### src/rtl/register.sv
// Register file: 2**ADDR_W x DATA_W, two combinational read ports, one synchronous write port.
// Define REGISTER_BYPASS_EN to forward writeData to a read port whose address matches an active write.
module register #(
  parameter int unsigned DATA_W = 16,
  parameter int unsigned ADDR_W = 3
) (
  input  logic              clock,
  input  logic              reset,
  input  logic              write,
  input  logic [ADDR_W-1:0] address1,
  input  logic [ADDR_W-1:0] address2,
  input  logic [ADDR_W-1:0] writeAddress,
  input  logic [DATA_W-1:0] writeData,
  output logic [DATA_W-1:0] data1,
  output logic [DATA_W-1:0] data2
);

  localparam int unsigned NUM_REGS = 2 ** ADDR_W;

  logic [DATA_W-1:0] regs_q [NUM_REGS];
  logic [DATA_W-1:0] regs_d [NUM_REGS];

  // Next-state: only the addressed register changes, and only when write is high.
  always_comb begin
    regs_d = regs_q;
    if (write) begin
      regs_d[writeAddress] = writeData;
    end
  end

  always_ff @(posedge clock or negedge reset) begin
    if (!reset) begin
      for (int i = 0; i < NUM_REGS; i++) begin
        regs_q[i] <= '0;
      end
    end else begin
      regs_q <= regs_d;
    end
  end

`ifdef REGISTER_BYPASS_EN
  logic fwd1_c;
  logic fwd2_c;

  // Write-through forwarding is gated by reset so a write held during reset is never visible.
  always_comb begin
    fwd1_c = write && reset && (writeAddress == address1);
    fwd2_c = write && reset && (writeAddress == address2);
    data1  = fwd1_c ? writeData : regs_q[address1];
    data2  = fwd2_c ? writeData : regs_q[address2];
  end
`else
  always_comb begin
    data1 = regs_q[address1];
    data2 = regs_q[address2];
  end
`endif

endmodule

### config.mk
export PLATFORM = asap7
export DESIGN_NAME = register
export DESIGN_NICKNAME = d
export VERILOG_FILES = /design/src/rtl/register.sv
export SDC_FILE = /design/constraint.sdc
export NUM_CORES = 1
export LEC_CHECK = 0
export ABC_CLOCK_PERIOD_IN_PS = 170
export BUFFER_PORTS_ARGS = -buffer_cell BUFx4_ASAP7_75t_R
export CAP_MARGIN = 15
export CORE_MARGIN = 1.5
export CORE_UTILIZATION = 55
export CORNER = BC
export DETAILED_ROUTE_END_ITERATION = 6
export PLACE_DENSITY_LB_ADDON = 0.25
export SYNTH_ARGS = -nofsm -noshare
export SYNTH_HDL_FRONTEND = slang
export SYNTH_SLANG_ARGS = --single-unit
### constraint.sdc
# times in ps, capacitances in fF
create_clock -name clock -period 170 [get_ports clock]
set_clock_uncertainty 20 [all_clocks]
set_input_delay 0 -clock clock [delete_from_list [all_inputs] [get_ports clock]]
set_output_delay 0 -clock clock [all_outputs]
set_load 10 [all_outputs]
## Word-level counts from Yosys, hierarchy flattened

Index checks and enable logic that the tools add are counted.

| storage, ports and cells | value |
|---|---|
| output and inout port bits | 32 |
| bits in registers | 128 |
| memories | 0 |
| latch bits | 0 |
| bits in read-only memories | 0 |
| RAM bits | 0 |
| input bits | 28 |

| operators by class | value |
|---|---|
| divide/modulo/power cells | 0 |
| reduce and logical (&&, ||, !) cells | 1 |
| muxes and demuxes | 9 |
| shift operators | 0 |
| magnitude comparators | 4 |
| $add $sub $neg | 0 |
| bitwise gates (word level) | 3 |
| multiply operators | 0 |
| eq/ne operators | 0 |

Operator list:

| kind | number |
|---|---|
| bitwise mux 128 bit | 1 |
| binary-select mux 16 bit (select 3 bit) | 2 |
| 2-to-1 mux 16 bit | 5 |
| demux 16 bit (select 3 bit) | 1 |
| >= comparator 4 bit, second input constant | 3 |
| inverter 3 -> 4 bit | 3 |
| less-than comparator 4 x 1 -> 1 bit, second input constant | 1 |
| logical AND 1 bit | 1 |

## Logic depth before layout (Yosys ltp)

Gate-level depths: netlist (run 1).

| logic depth | value |
|---|---|
| depth after elaboration | 6 |
| gate-level depth with buffers | 5 |
| depth with buffers taken out | 4 |

## Worst setup path before layout (run 1)

No wires, ideal clock.

| timing | value |
|---|---|
| kind | register to output |
| from | reg regs_q[80] (netlist name) |
| to | out data1[0] |
| data required time | 150.0 ps |
| stages on the path, launching flop included | 4 |
| path buffers | 0 |
| data arrival time | 131.8 ps |
| slack | 18.2 ps |
| path through | DFFASRHQNx1 > NAND2x1 > OA211x2 > OR4x1 |

| on the way | value |
|---|---|
| longest elaborated chain between the ends | 3 |

RTL lines:

| element | line | text |
|---|---|---|
| start, declared | 20 | `logic [DATA_W-1:0] regs_q [NUM_REGS];` |
| start signal, assigned | 37 | `regs_q <= regs_d;` |
| binary-select mux 16 bit (select 3 bit) | 54 | `data1 = regs_q[address1];` |
| 2-to-1 mux 16 bit (implied by the code) (2 in a row) | 54 |  |
| end, declared | 14 | `output logic [DATA_W-1:0] data1,` |

No other way between the ends. The select of a mux whose other input is x is not followed.

## Final worst setup path (run 1)

| timing | value |
|---|---|
| from | reg regs_q[65] (netlist name) |
| to | out data2[1] |

| on the way | value |
|---|---|
| longest elaborated chain between the ends | 3 |

RTL lines:

| element | line | text |
|---|---|---|
| binary-select mux 16 bit (select 3 bit) | 55 | `data2 = regs_q[address2];` |
| 2-to-1 mux 16 bit (implied by the code) (2 in a row) | 55 |  |
| end, declared | 15 | `output logic [DATA_W-1:0] data2` |

No other way between the ends. The select of a mux whose other input is x is not followed.

==> summary.txt, run 1 <==
Run status
  • Status: finished with violations
  • Failing checks: setup timing

Layout
  • Layout Cells excl Fill: 1304
  • Max reg flops: 128
  • Final #Nets: 1215
  • Largest regs: regs_q (128)
  • Area grow syn2layout: 29.7%
  • Ant diodes: 0
  • Commonest cells after routing, fill and taps aside: NAND2x1, OA211x2, DFFASRHQNx1, TIEHIx1, BUFx2
  • Share of cells above drive strength 1: 0.404
  • Register name with the most flops: regs_q
  • Final Util: 0.729
  • Most common cell after layout, fill and taps aside: NAND2x1

Pwr
  • NetSw: 1.52 mW
  • Power Total: 4.39 mW
  • Peak supply drop: 0.00981 V
  • Seq pwr share: 0.352
  • LEAKAGE: 82.7 nW
  • Power share of the clock group: 0.282
  • Sw Share: 0.345
  • Logic pwr share: 0.366
  • Pwr/cell area: 30100 nW/um^2
  • P_int: 2.87 mW

Clocking
  • CTS buffer count: 17
  • Clock transition at the registers of the reported paths: 14 ps
  • H-tree Lvls: 4
  • CTS tree: built
  • Root Driver: BUFx4
  • Latest clock arrival within the worst-skew pair: 62 ps
  • CTS Sinks: 128
  • Clock buffer depth: 2

Detailed routing
  • Vias: 9374
  • M4 WL: 373 microns
  • DRT Pass-1 Iters: 4
  • DR vias/cell: 7.19
  • M3 wire len: 1510 microns
  • DR DRC count: 0
  • DRT antenna net count: 0
  • WL/cell: 2.20 microns
  • DRT Wirelength: 2870 microns
  • First DRT Iteration DRCs: 268
  • WL M2: 915 microns

Worst setup path
  • Worst EP arrival: 199 ps
  • CP endpoint kind: output port
  • CP Max Fanout: 3
  • Crit-path slowest cell: DFFASRHQNx1
  • Crit path cell chain: NAND2x1 > OA211x2 > OR4x1 > BUFx6f
  • Startpoint types: flop
  • Required time of the worst setup path: 150 ps
  • Crit Path Class: reg2out
  • Crit-path max cell delay: 51 ps

Global routing
  • Vias in the first global route: 8307
  • GR Overflow Total: 0
  • Largest net degree at the start of global routing: 39
  • First-pass GRT wire length: 4410 microns
  • Gr usage total: 0.115

STA
  • Tcrit/Tclk final: 1.29
  • RSZ-0062 raised after global routing: yes
  • Worst setup margin: -49.0 ps
  • Fin Setup TNS: -1475 ps
  • Least-Margin Pin Slew: 83.5 ps
  • Fin crit period: 219 ps
  • Setup-failing EPs final: 32
  • Final max-slew violation count: 0
  • Fmax: 4.57 GHz
  • Final hold vios: 0
  • Worst relative slew slack: 0.739

Floorplan
  • Site Rows: 52
  • Die area: 299 sq um
  • Die W: 17.3 microns
  • Die Ht: 17.3 microns
  • Initial Utilization: 0.562
  • Core area: 200 sq um
  • I/O pin cnt: 60

Synth
  • Mean Syn Cell Area: 0.137 sq um
  • Synth Instances: 820
  • Seq/Total Area, Yosys: 0.432
  • FF+latch count, synth: 128
  • Synth Warn #: 1
  • Synthesized area: 112 sq um
  • Synth cell types: 20

Run
  • Max cap viols: 0

Place
  • Port bufs: 59
  • Dpl cells: 1086
  • Setup WS pre-CTS: 2.59 ps
  • DP HPWL: 1720 microns
  • RePlAce Congestion: 0.563

Worst hold path
  • Worst hold-check path type: in2reg
==> per-layer routing <==
| layer | share of wire | up-vias | track usage |
|---|---|---|---|
| M6 | 0 | 0 | 0 |
| M5 | 0.023 | 0 | 0.0240 |
| M2 | 0.32 | 5098 | 0.260 |
| M7 | 0 | - | 0 |
| M1 | - | 3408 | - |
| M4 | 0.13 | 84 | 0.0240 |
| M3 | 0.53 | 784 | 0.250 |
==> power groups by stage <==
stage	combinational [mW]	clock, mW	sequential (mW)
global route	1.66	1.28	1.56
detailed placement	1.26	0	1.57
finish	1.61	1.24	1.55
CTS	1.56	1.24	1.54
global placement	1.25	0	1.58
floorplan	1.03	0	1.55
==> layout make-up <==
cell class / count / area, sq um
clock buffer: 21 / 4.18
clock inverter: 11 / 0.948
fill: 1038 / 54.3
inverter: 70 / 3.11
multi-input combinational: 561 / 53.9
sequential: 128 / 48.5
tap: 104 / 3.03
tie: 128 / 5.60
timing repair buffer: 281 / 26.6
==> through the flow <==
| stage | cell area, sq um | hold slack, ps |
|---|---|---|
| 4_1_cts | 145 | 2.45 |
| 3_5_place_dp | 125 | -9.15 |
| 6_report | 146 | 3.68 |
| 3_3_place_gp | 125 | -9.07 |
| 5_1_grt | 146 | 0.681 |
| 2_1_floorplan | 118 | -36.9 |
==> synth_stat cells <==
library cell / count / share of area
AND3x1: 2 / 0.0016
OR4x2: 2 / 0.0021
OR4x1: 32 / 0.029
BUFx12f: 8 / 0.019
AO21x1: 96 / 0.075
AND4x2: 3 / 0.0031
AND4x1: 1 / 0.00091
TIEHIx1: 1 / 0.00039
DFFASRHQNx1: 128 / 0.43
BUFx2: 22 / 0.014
OA21x2: 32 / 0.029
NOR2x1: 101 / 0.079
NAND2x1: 160 / 0.12
BUFx3: 17 / 0.013
BUFx6f: 5 / 0.0065
INVx2: 3 / 0.0016
BUFx4f: 8 / 0.0083
AND2x2: 4 / 0.0031
INVx1: 67 / 0.026
OA211x2: 128 / 0.13
==> final timing paths <==
kind                         startpoint     endpoint  slack [ps]  depth (start not counted)
min in group asynchronous         reset  regs_q[117]          11                          8
hold reg to reg              regs_q[59]   regs_q[59]          29                          2
setup reg to reg             regs_q[15]   regs_q[15]          34                          4
hold / removal             writeData[4]  regs_q[116]           4                          7
max in group asynchronous         reset   regs_q[75]          75                          8
setup / recovery             regs_q[65]     data2[1]         -49                          4
==> what timing repair did <==
item | CTS | global route
setup buffers | 53 | 10
endpoints found under the setup margin | 32 | 32
hold buffers | 123 | 0
pin swaps | 136 | 63
hold endpoints to repair | 256 | 0
resized for setup | 64 | 0
==> critical path: cells and delay by family (launching register included) <==
kind	cells	cell delay [ps]
DFF	1	51
and+or+nand+nor	2	39
AOI/OAI and AO/OA	1	26
buffers and inverters	1	19
==> kinds of logic (layout without fill, tap and decap cells) <==
| logic type | count (synthesis) | count (layout) | synth area share |
|---|---|---|---|
| flops | 128 | 128 | 0.432 |
| buf+inv | 130 | 383 | 0.0886 |
| other cells | 1 | 128 | 0.000389 |
| simple gates | 305 | 305 | 0.243 |
| compound gates | 256 | 256 | 0.237 |
(Power assumes the default switching activity.)
==> inputs of run 2 (changes only) <==
--- a/config.mk
+++ b/config.mk
@@ -8,8 +8,10 @@
 export ABC_CLOCK_PERIOD_IN_PS = 170
 export BUFFER_PORTS_ARGS = -buffer_cell BUFx4_ASAP7_75t_R
 export CAP_MARGIN = 15
+export CELL_PAD_IN_SITES_DETAIL_PLACEMENT = 1
+export CELL_PAD_IN_SITES_GLOBAL_PLACEMENT = 1
 export CORE_MARGIN = 1.5
-export CORE_UTILIZATION = 55
+export CORE_UTILIZATION = 40
 export CORNER = BC
 export DETAILED_ROUTE_END_ITERATION = 6
 export PLACE_DENSITY_LB_ADDON = 0.25
==> run 2 against run 1 <==
  * The flow still finishes with violations (setup timing)
  * Worst setup slack lost 2.9 ps
  * Global-route usage shrank 1.6 points
  * Sequential share of layout area shrank 0.31 points
  * Wire length grew 12%
  * Non-clock buffer count grew 11
  * Final area grew 0.93%
  * Count of clock-buffer cells in the layout is the same
  * Via count grew 0.49%
  * Highest routed layer unchanged
==> summary.txt, run 2 (synthesized netlist as in run 1, its figures left out) <==
Run status
  • Status: finished with violations
  • Failing checks: setup timing

Worst setup path
  • CP endpoint kind: output port
  • Crit-path max cell delay: 53 ps (+2 ps)
  • CP Max Fanout: 3 (unchanged)
  • Startpoint types: flop
  • End of the worst register-to-register path: regs_q[90]
  • Required time of the worst setup path: 150 ps (about the same)
  • Critical Path Start: regs_q[15]
  • WP buf/inv: 1 (unchanged)
  • Crit-path slowest cell: DFFASRHQNx1
  • Reg2reg start: regs_q[90]
  • Worst reg-to-reg path cell count: 4 (unchanged)
  • Stages on the worst setup path: 4 (unchanged)
  • Crit path cell chain: NAND2x1 > OA211x2 > OR4x1 > BUFx6f
  • Crit Path Class: reg2out
  • R2r setup slk: 30 ps (-3 ps)
  • Crit path max-delay family: flip-flops
  • Worst EP arrival: 202 ps (+3 ps)
  • Crit path to: data1[15]

Layout
  • Fillers: 1982 (+91%)
  • Commonest cells after routing, fill and taps aside: NAND2x1, OA211x2, DFFASRHQNx1, TIEHIx1, BUFx2
  • Ant diodes: 0 (unchanged)
  • Layout Cells excl Fill: 1333 (+2.2%)
  • Share of cells above drive strength 1: 0.410 (+0.00541)
  • Area grow syn2layout: 30.9%
  • Register Area: 48.5 sq um (unchanged)
  • Most common cell after layout, fill and taps aside: NAND2x1
  • Max reg flops: 128 (unchanged)
  • Area occupied by multi-input gates: 53.9 sq um (unchanged)
  • Post-Layout Inst Area: 147 sq um (+0.93%)
  • Final #Nets: 1226 (+0.91%)
  • Largest regs: regs_q (128)
  • Register name with the most flops: regs_q
  • Final Util: 0.534 (-0.195)

Pwr
  • LEAKAGE: 83.2 nW (+0.67%)
  • Power Total: 4.40 mW (+0.18%)
  • Pwr/cell area: 29900 nW/um^2 (-0.74%)
  • Peak supply drop: 0.00820 V (-16%)

Clocking
  • Root Driver: BUFx4
  • CTS buffer count: 17 (unchanged)
  • CTS tree: built
  • Latest clock arrival within the worst-skew pair: 62 ps (about the same)
  • Clock buffer depth: 2 (unchanged)
  • H-tree Lvls: 4 (unchanged)
  • Clock transition at the registers of the reported paths: 14 ps (about the same)
  • CTS Sinks: 128 (unchanged)

Floorplan
  • Initial Utilization: 0.408 (-0.154)
  • Site Rows: 61 (+17%)
  • Core area: 276 sq um (+38%)
  • Die area: 391 sq um (+31%)
  • Die Ht: 19.8 microns (+14%)
  • I/O pin cnt: 60 (unchanged)
  • Die W: 19.8 microns (+14%)

Global routing
  • First-pass GRT wire length: 4790 microns (+8.7%)
  • Gr usage total: 0.0987 (-0.0164)
  • Largest net degree at the start of global routing: 32 (-18%)
  • Vias in the first global route: 8425 (+1.4%)
  • GR Overflow Total: 0 (unchanged)

Detailed routing
  • WL/cell: 2.41 microns (+9.9%)
  • DRT Pass-1 Iters: 4 (unchanged)
  • DRT Wirelength: 3220 microns (+12%)
  • Vias: 9420 (+0.49%)
  • DRT antenna net count: 0 (unchanged)
  • WL M2: 1190 microns (+30%)
  • DR vias/cell: 7.07 (-1.7%)
  • DR DRC count: 0 (unchanged)
  • First DRT Iteration DRCs: 300 (+12%)
  • Uppermost routed layer: M5
  • M3 wire len: 1670 microns (+11%)
  • M4 WL: 273 microns (-27%)

STA
  • RSZ-0062 raised after global routing: yes
  • Fin crit period: 222 ps (+2.85 ps)
  • Worst relative slew slack: 0.788 (+0.0487)
  • Tcrit/Tclk final: 1.31 (+0.0168)
  • Fin Hold WS: 1.30 ps (-2.38 ps)
  • Final max-slew violation count: 0 (unchanged)
  • Fin Setup TNS: -1530 ps (-55.4 ps)
  • Fmax: 4.51 GHz (-1.3%)
  • Setup-failing EPs final: 32 (unchanged)
  • Final hold vios: 0 (unchanged)
  • Worst setup margin: -51.9 ps (-2.85 ps)
  • Least-Margin Pin Slew: 67.9 ps (-15.6 ps)

Worst hold path
  • Worst hold-check path type: in2async

Place
  • DP Area: 126 sq um (+1.1%)
  • Port bufs: 59 (unchanged)
  • Setup WS pre-CTS: -2.01 ps (-4.60 ps)
  • Dpl cells: 1114 (+2.6%)
  • DP HPWL: 2000 microns (+16%)
  • RePlAce Congestion: 0.577 (+2.5%)

Run
  • Max cap viols: 0 (unchanged)
[run 2: repair_timing]
item,4_1_cts,5_1_grt
gates resized for setup,64,0
pin swaps,106,57
hold buffers,122,0
hold endpoints to repair,256,0
setup endpoints to repair,32,32
setup buffers,43,22
cloned,0,0
[run 2: worst register-to-register path: stages, from the launching register on]
cell         delay, ps
DFFASRHQNx1         51
BUFx3               19
NAND2x1              9
OA21x2              16
BUFx2               12
[run 2: final cells by class]
| class | count | area share |
|---|---|---|
| Multi-Input combinational cell | 561 | 0.366 |
| Sequential cell | 128 | 0.330 |
| Timing Repair Buffer | 292 | 0.187 |
| Tie cell | 128 | 0.0380 |
| Clock buffer | 21 | 0.0273 |
| Tap cell | 122 | 0.0242 |
| Inverter | 70 | 0.0211 |
| Clock inverter | 11 | 0.00654 |
[run 2: worst min path at each step]
stage | from | to | slack [ps] | cells after the start
2_1_floorplan | reset | regs_q[0] | -37 | 0
3_3_place_gp | reset | regs_q[33] | -11 | 1
3_5_place_dp | reset | regs_q[33] | -11 | 1
4_1_cts | writeAddress[2] | regs_q[42] | 0.2 | 6
5_1_grt | writeAddress[2] | regs_q[42] | 1 | 6
6_report | reset | regs_q[11] | 1 | 7
[run 2: layer usage]
metal  track usage  vias up
M1               -     3430
M2           0.224     5412
M6               0        0
M7               0        -
M3           0.213      489
M4          0.0223       89
M5          0.0198        0
[run 2: power breakdown]
| group | switching, mW | internal, mW |
|---|---|---|
| sequential | 0.245 | 1.30 |
| clock | 0.526 | 0.694 |
| combinational | 0.766 | 0.863 |
==> inputs of run 3 (changes only) <==
--- a/config.mk
+++ b/config.mk
@@ -10,7 +10,7 @@
 export CAP_MARGIN = 15
 export CELL_PAD_IN_SITES_DETAIL_PLACEMENT = 1
 export CELL_PAD_IN_SITES_GLOBAL_PLACEMENT = 1
-export CORE_MARGIN = 1.5
+export CORE_MARGIN = 3
 export CORE_UTILIZATION = 40
 export CORNER = BC
 export DETAILED_ROUTE_END_ITERATION = 6
==> run 3 against run 2 <==
  * The flow still finishes with violations (setup timing)
  * Flip-flop and latch count is the same
  * Worst setup slack better by 1.2 ps
  * Non-clock buffer count rose by 3
  * Final area increased by 0.23%
  * Final cell count increased by 0.23%
  * Global-route usage fell by 2.4 points
  * Utilization rose by 0.12 points
  * Fmax grew 0.54%
==> summary.txt, run 3 (synthesized netlist as in run 1, its figures left out) <==
Floorplan
  • I/O pin cnt: 60 (unchanged)
  • Die Ht: 22.8 microns (+15%)
  • Initial Utilization: 0.408 (unchanged)
  • Site Rows: 61 (unchanged)
  • Die W: 22.8 microns (+15%)
  • Core area: 276 sq um (unchanged)
  • Die area: 518 sq um (+33%)

Place
  • DP HPWL: 2060 microns (+3.0%)
  • DP Area: 126 sq um (-0.18%)
  • RePlAce Congestion: 0.549 (-4.8%)
  • Port bufs: 59 (unchanged)

Detailed routing
  • DRT antenna net count: 0 (unchanged)
  • WL/cell: 2.37 microns (-1.8%)
  • DR DRC count: 0 (unchanged)
  • DRT Wirelength: 3170 microns (-1.6%)
  • Vias: 9264 (-1.7%)
  • First DRT Iteration DRCs: 229 (-24%)
  • DR vias/cell: 6.93 (-1.9%)
  • DRT Pass-1 Iters: 4 (unchanged)

Layout
  • Commonest cells after routing, fill and taps aside: NAND2x1, OA211x2, DFFASRHQNx1, TIEHIx1, BUFx2
  • Ant diodes: 0 (unchanged)
  • Post-Layout Inst Area: 148 sq um (+0.23%)
  • Register name with the most flops: regs_q
  • Max reg flops: 128 (unchanged)
  • Area grow syn2layout: 31.2%
  • Final #Nets: 1229 (+0.24%)
  • Most common cell after layout, fill and taps aside: NAND2x1
  • Share of cells above drive strength 1: 0.411 (+0.00146)
  • Largest regs: regs_q (128)

Worst setup path
  • Crit path max-delay family: flip-flops
  • Crit Path Class: reg2out
  • Crit path cell chain: NAND2x1 > OA211x2 > OR4x1 > BUFx6f
  • CP Max Fanout: 3 (unchanged)
  • Crit-path max cell delay: 50 ps (-3 ps)
  • CP endpoint kind: output port
  • Crit-path slowest cell: DFFASRHQNx1
  • Startpoint types: flop
  • WP buf/inv: 1 (unchanged)
  • Worst EP arrival: 201 ps (about the same)
  • Required time of the worst setup path: 150 ps (about the same)

STA
  • Worst relative slew slack: 0.776 (-0.0117)
  • Fmax: 4.53 GHz (+0.54%)
  • Worst setup margin: -50.7 ps (+1.20 ps)
  • Tcrit/Tclk final: 1.30 (-0.00704)
  • Final hold vios: 0 (unchanged)
  • Final max-slew violation count: 0 (unchanged)
  • Least-Margin Pin Slew: 71.7 ps (+3.74 ps)
  • Fin Hold WS: 4.38 ps (+3.08 ps)
  • RSZ-0062 raised after global routing: yes
  • Fin crit period: 221 ps (-1.20 ps)
  • Setup-failing EPs final: 32 (unchanged)
  • Fin Setup TNS: -1497 ps (+32.7 ps)

Pwr
  • Sw Share: 0.342 (-0.00746)
  • Seq pwr share: 0.347 (-0.005)
  • Logic pwr share: 0.367 (-0.004)
  • Peak supply drop: 0.00887 V (+8.2%)
  • Pwr/cell area: 30200 nW/um^2 (+1.0%)
  • Power share of the clock group: 0.287 (+0.009)
  • NetSw: 1.52 mW (-0.93%)
  • P_int: 2.93 mW (+2.4%)
  • Power Total: 4.45 mW (+1.2%)
  • LEAKAGE: 83.5 nW (+0.35%)

Clocking
  • Clock buffer depth: 2 (unchanged)
  • CTS buffer count: 17 (unchanged)
  • CTS Sinks: 128 (unchanged)
  • H-tree Lvls: 4 (unchanged)
  • Clock transition at the registers of the reported paths: 12 ps (-2 ps)
  • Root Driver: BUFx4
  • Latest clock arrival within the worst-skew pair: 62 ps (about the same)
  • CTS tree: built

Run status
  • Failing checks: setup timing
  • Status: finished with violations

Worst hold path
  • Worst hold-check path type: in2async

Global routing
  • Largest net degree at the start of global routing: 32 (unchanged)
  • GR Overflow Total: 0 (unchanged)
  • Gr usage total: 0.0742 (-0.0245)
  • Vias in the first global route: 8693 (+3.2%)
  • First-pass GRT wire length: 4840 microns (+1.0%)

Run
  • Max cap viols: 0 (unchanged)
run 3: changes by cell type in the layout (fill, tap and decap cells not counted), sizes merged:
cell and delta:
BUF +4, INV -1
run 3: per-stage QoR:
stage	utilization	instances	worst slack [ps]
5_1_grt	0.535	1336	-57.8
6_report	0.535	1336	-50.7
3_5_place_dp	0.457	1114	-0.742
3_3_place_gp	0.457	1114	-0.159
2_1_floorplan	-	947	18.2
4_1_cts	0.532	1325	-52.8
run 3: what timing repair did:
| action | CTS | global route |
|---|---|---|
| endpoints found under the hold margin | 256 | 0 |
| hold buffers | 124 | 0 |
| setup endpoints to repair | 32 | 39 |
| gates resized for setup | 64 | 0 |
| pin swaps | 116 | 55 |
| setup buffers | 55 | 12 |
run 3: layer usage:
layer / vias up / wire (microns) / GRT usage
M1: 3436 / - / -
M4: 67 / 248 / 0.0190
M2: 5300 / 1160 / 0.158
M7: - / 0 / 0
M6: 0 / 0 / 0
M5: 0 / 94 / 0.0180
M3: 461 / 1660 / 0.163
run 3: final cells by class:
cell class	count	area [sq um]
clock inverters	10	0.889
tie cells	128	5.60
fillers	2009	128
flip-flops and latches	128	48.5
well taps	122	3.56
clock buffers	22	4.42
multi-input cells	561	53.9
inverters	70	3.11
repair buffers	295	27.6
run 3: worst paths after layout:
| check | startpoint | end | slack (ps) | cells past startpoint |
|---|---|---|---|---|
| min | reset | regs_q[20] | 4 | 7 |
| min reg2reg | regs_q[51] | regs_q[51] | 29 | 2 |
| min in group clock | writeData[3] | regs_q[115] | 6 | 7 |
| max reg2reg | regs_q[15] | regs_q[15] | 32 | 4 |
| max in group asynchronous | reset | regs_q[45] | 95 | 7 |
| max | regs_q[87] | data1[7] | -51 | 4 |
run 3: power groups by stage:
stage / logic, mW / registers, mW / clock network [mW]
6_report: 1.63 / 1.54 / 1.28
5_1_grt: 1.70 / 1.56 / 1.32
4_1_cts: 1.59 / 1.54 / 1.29
3_3_place_gp: 1.27 / 1.58 / 0
3_5_place_dp: 1.28 / 1.57 / 0
2_1_floorplan: 1.03 / 1.55 / 0
run 3: worst min-delay path, delay by kind of cell:
family,cells,cell delay [ps]
buf+inv,7,102
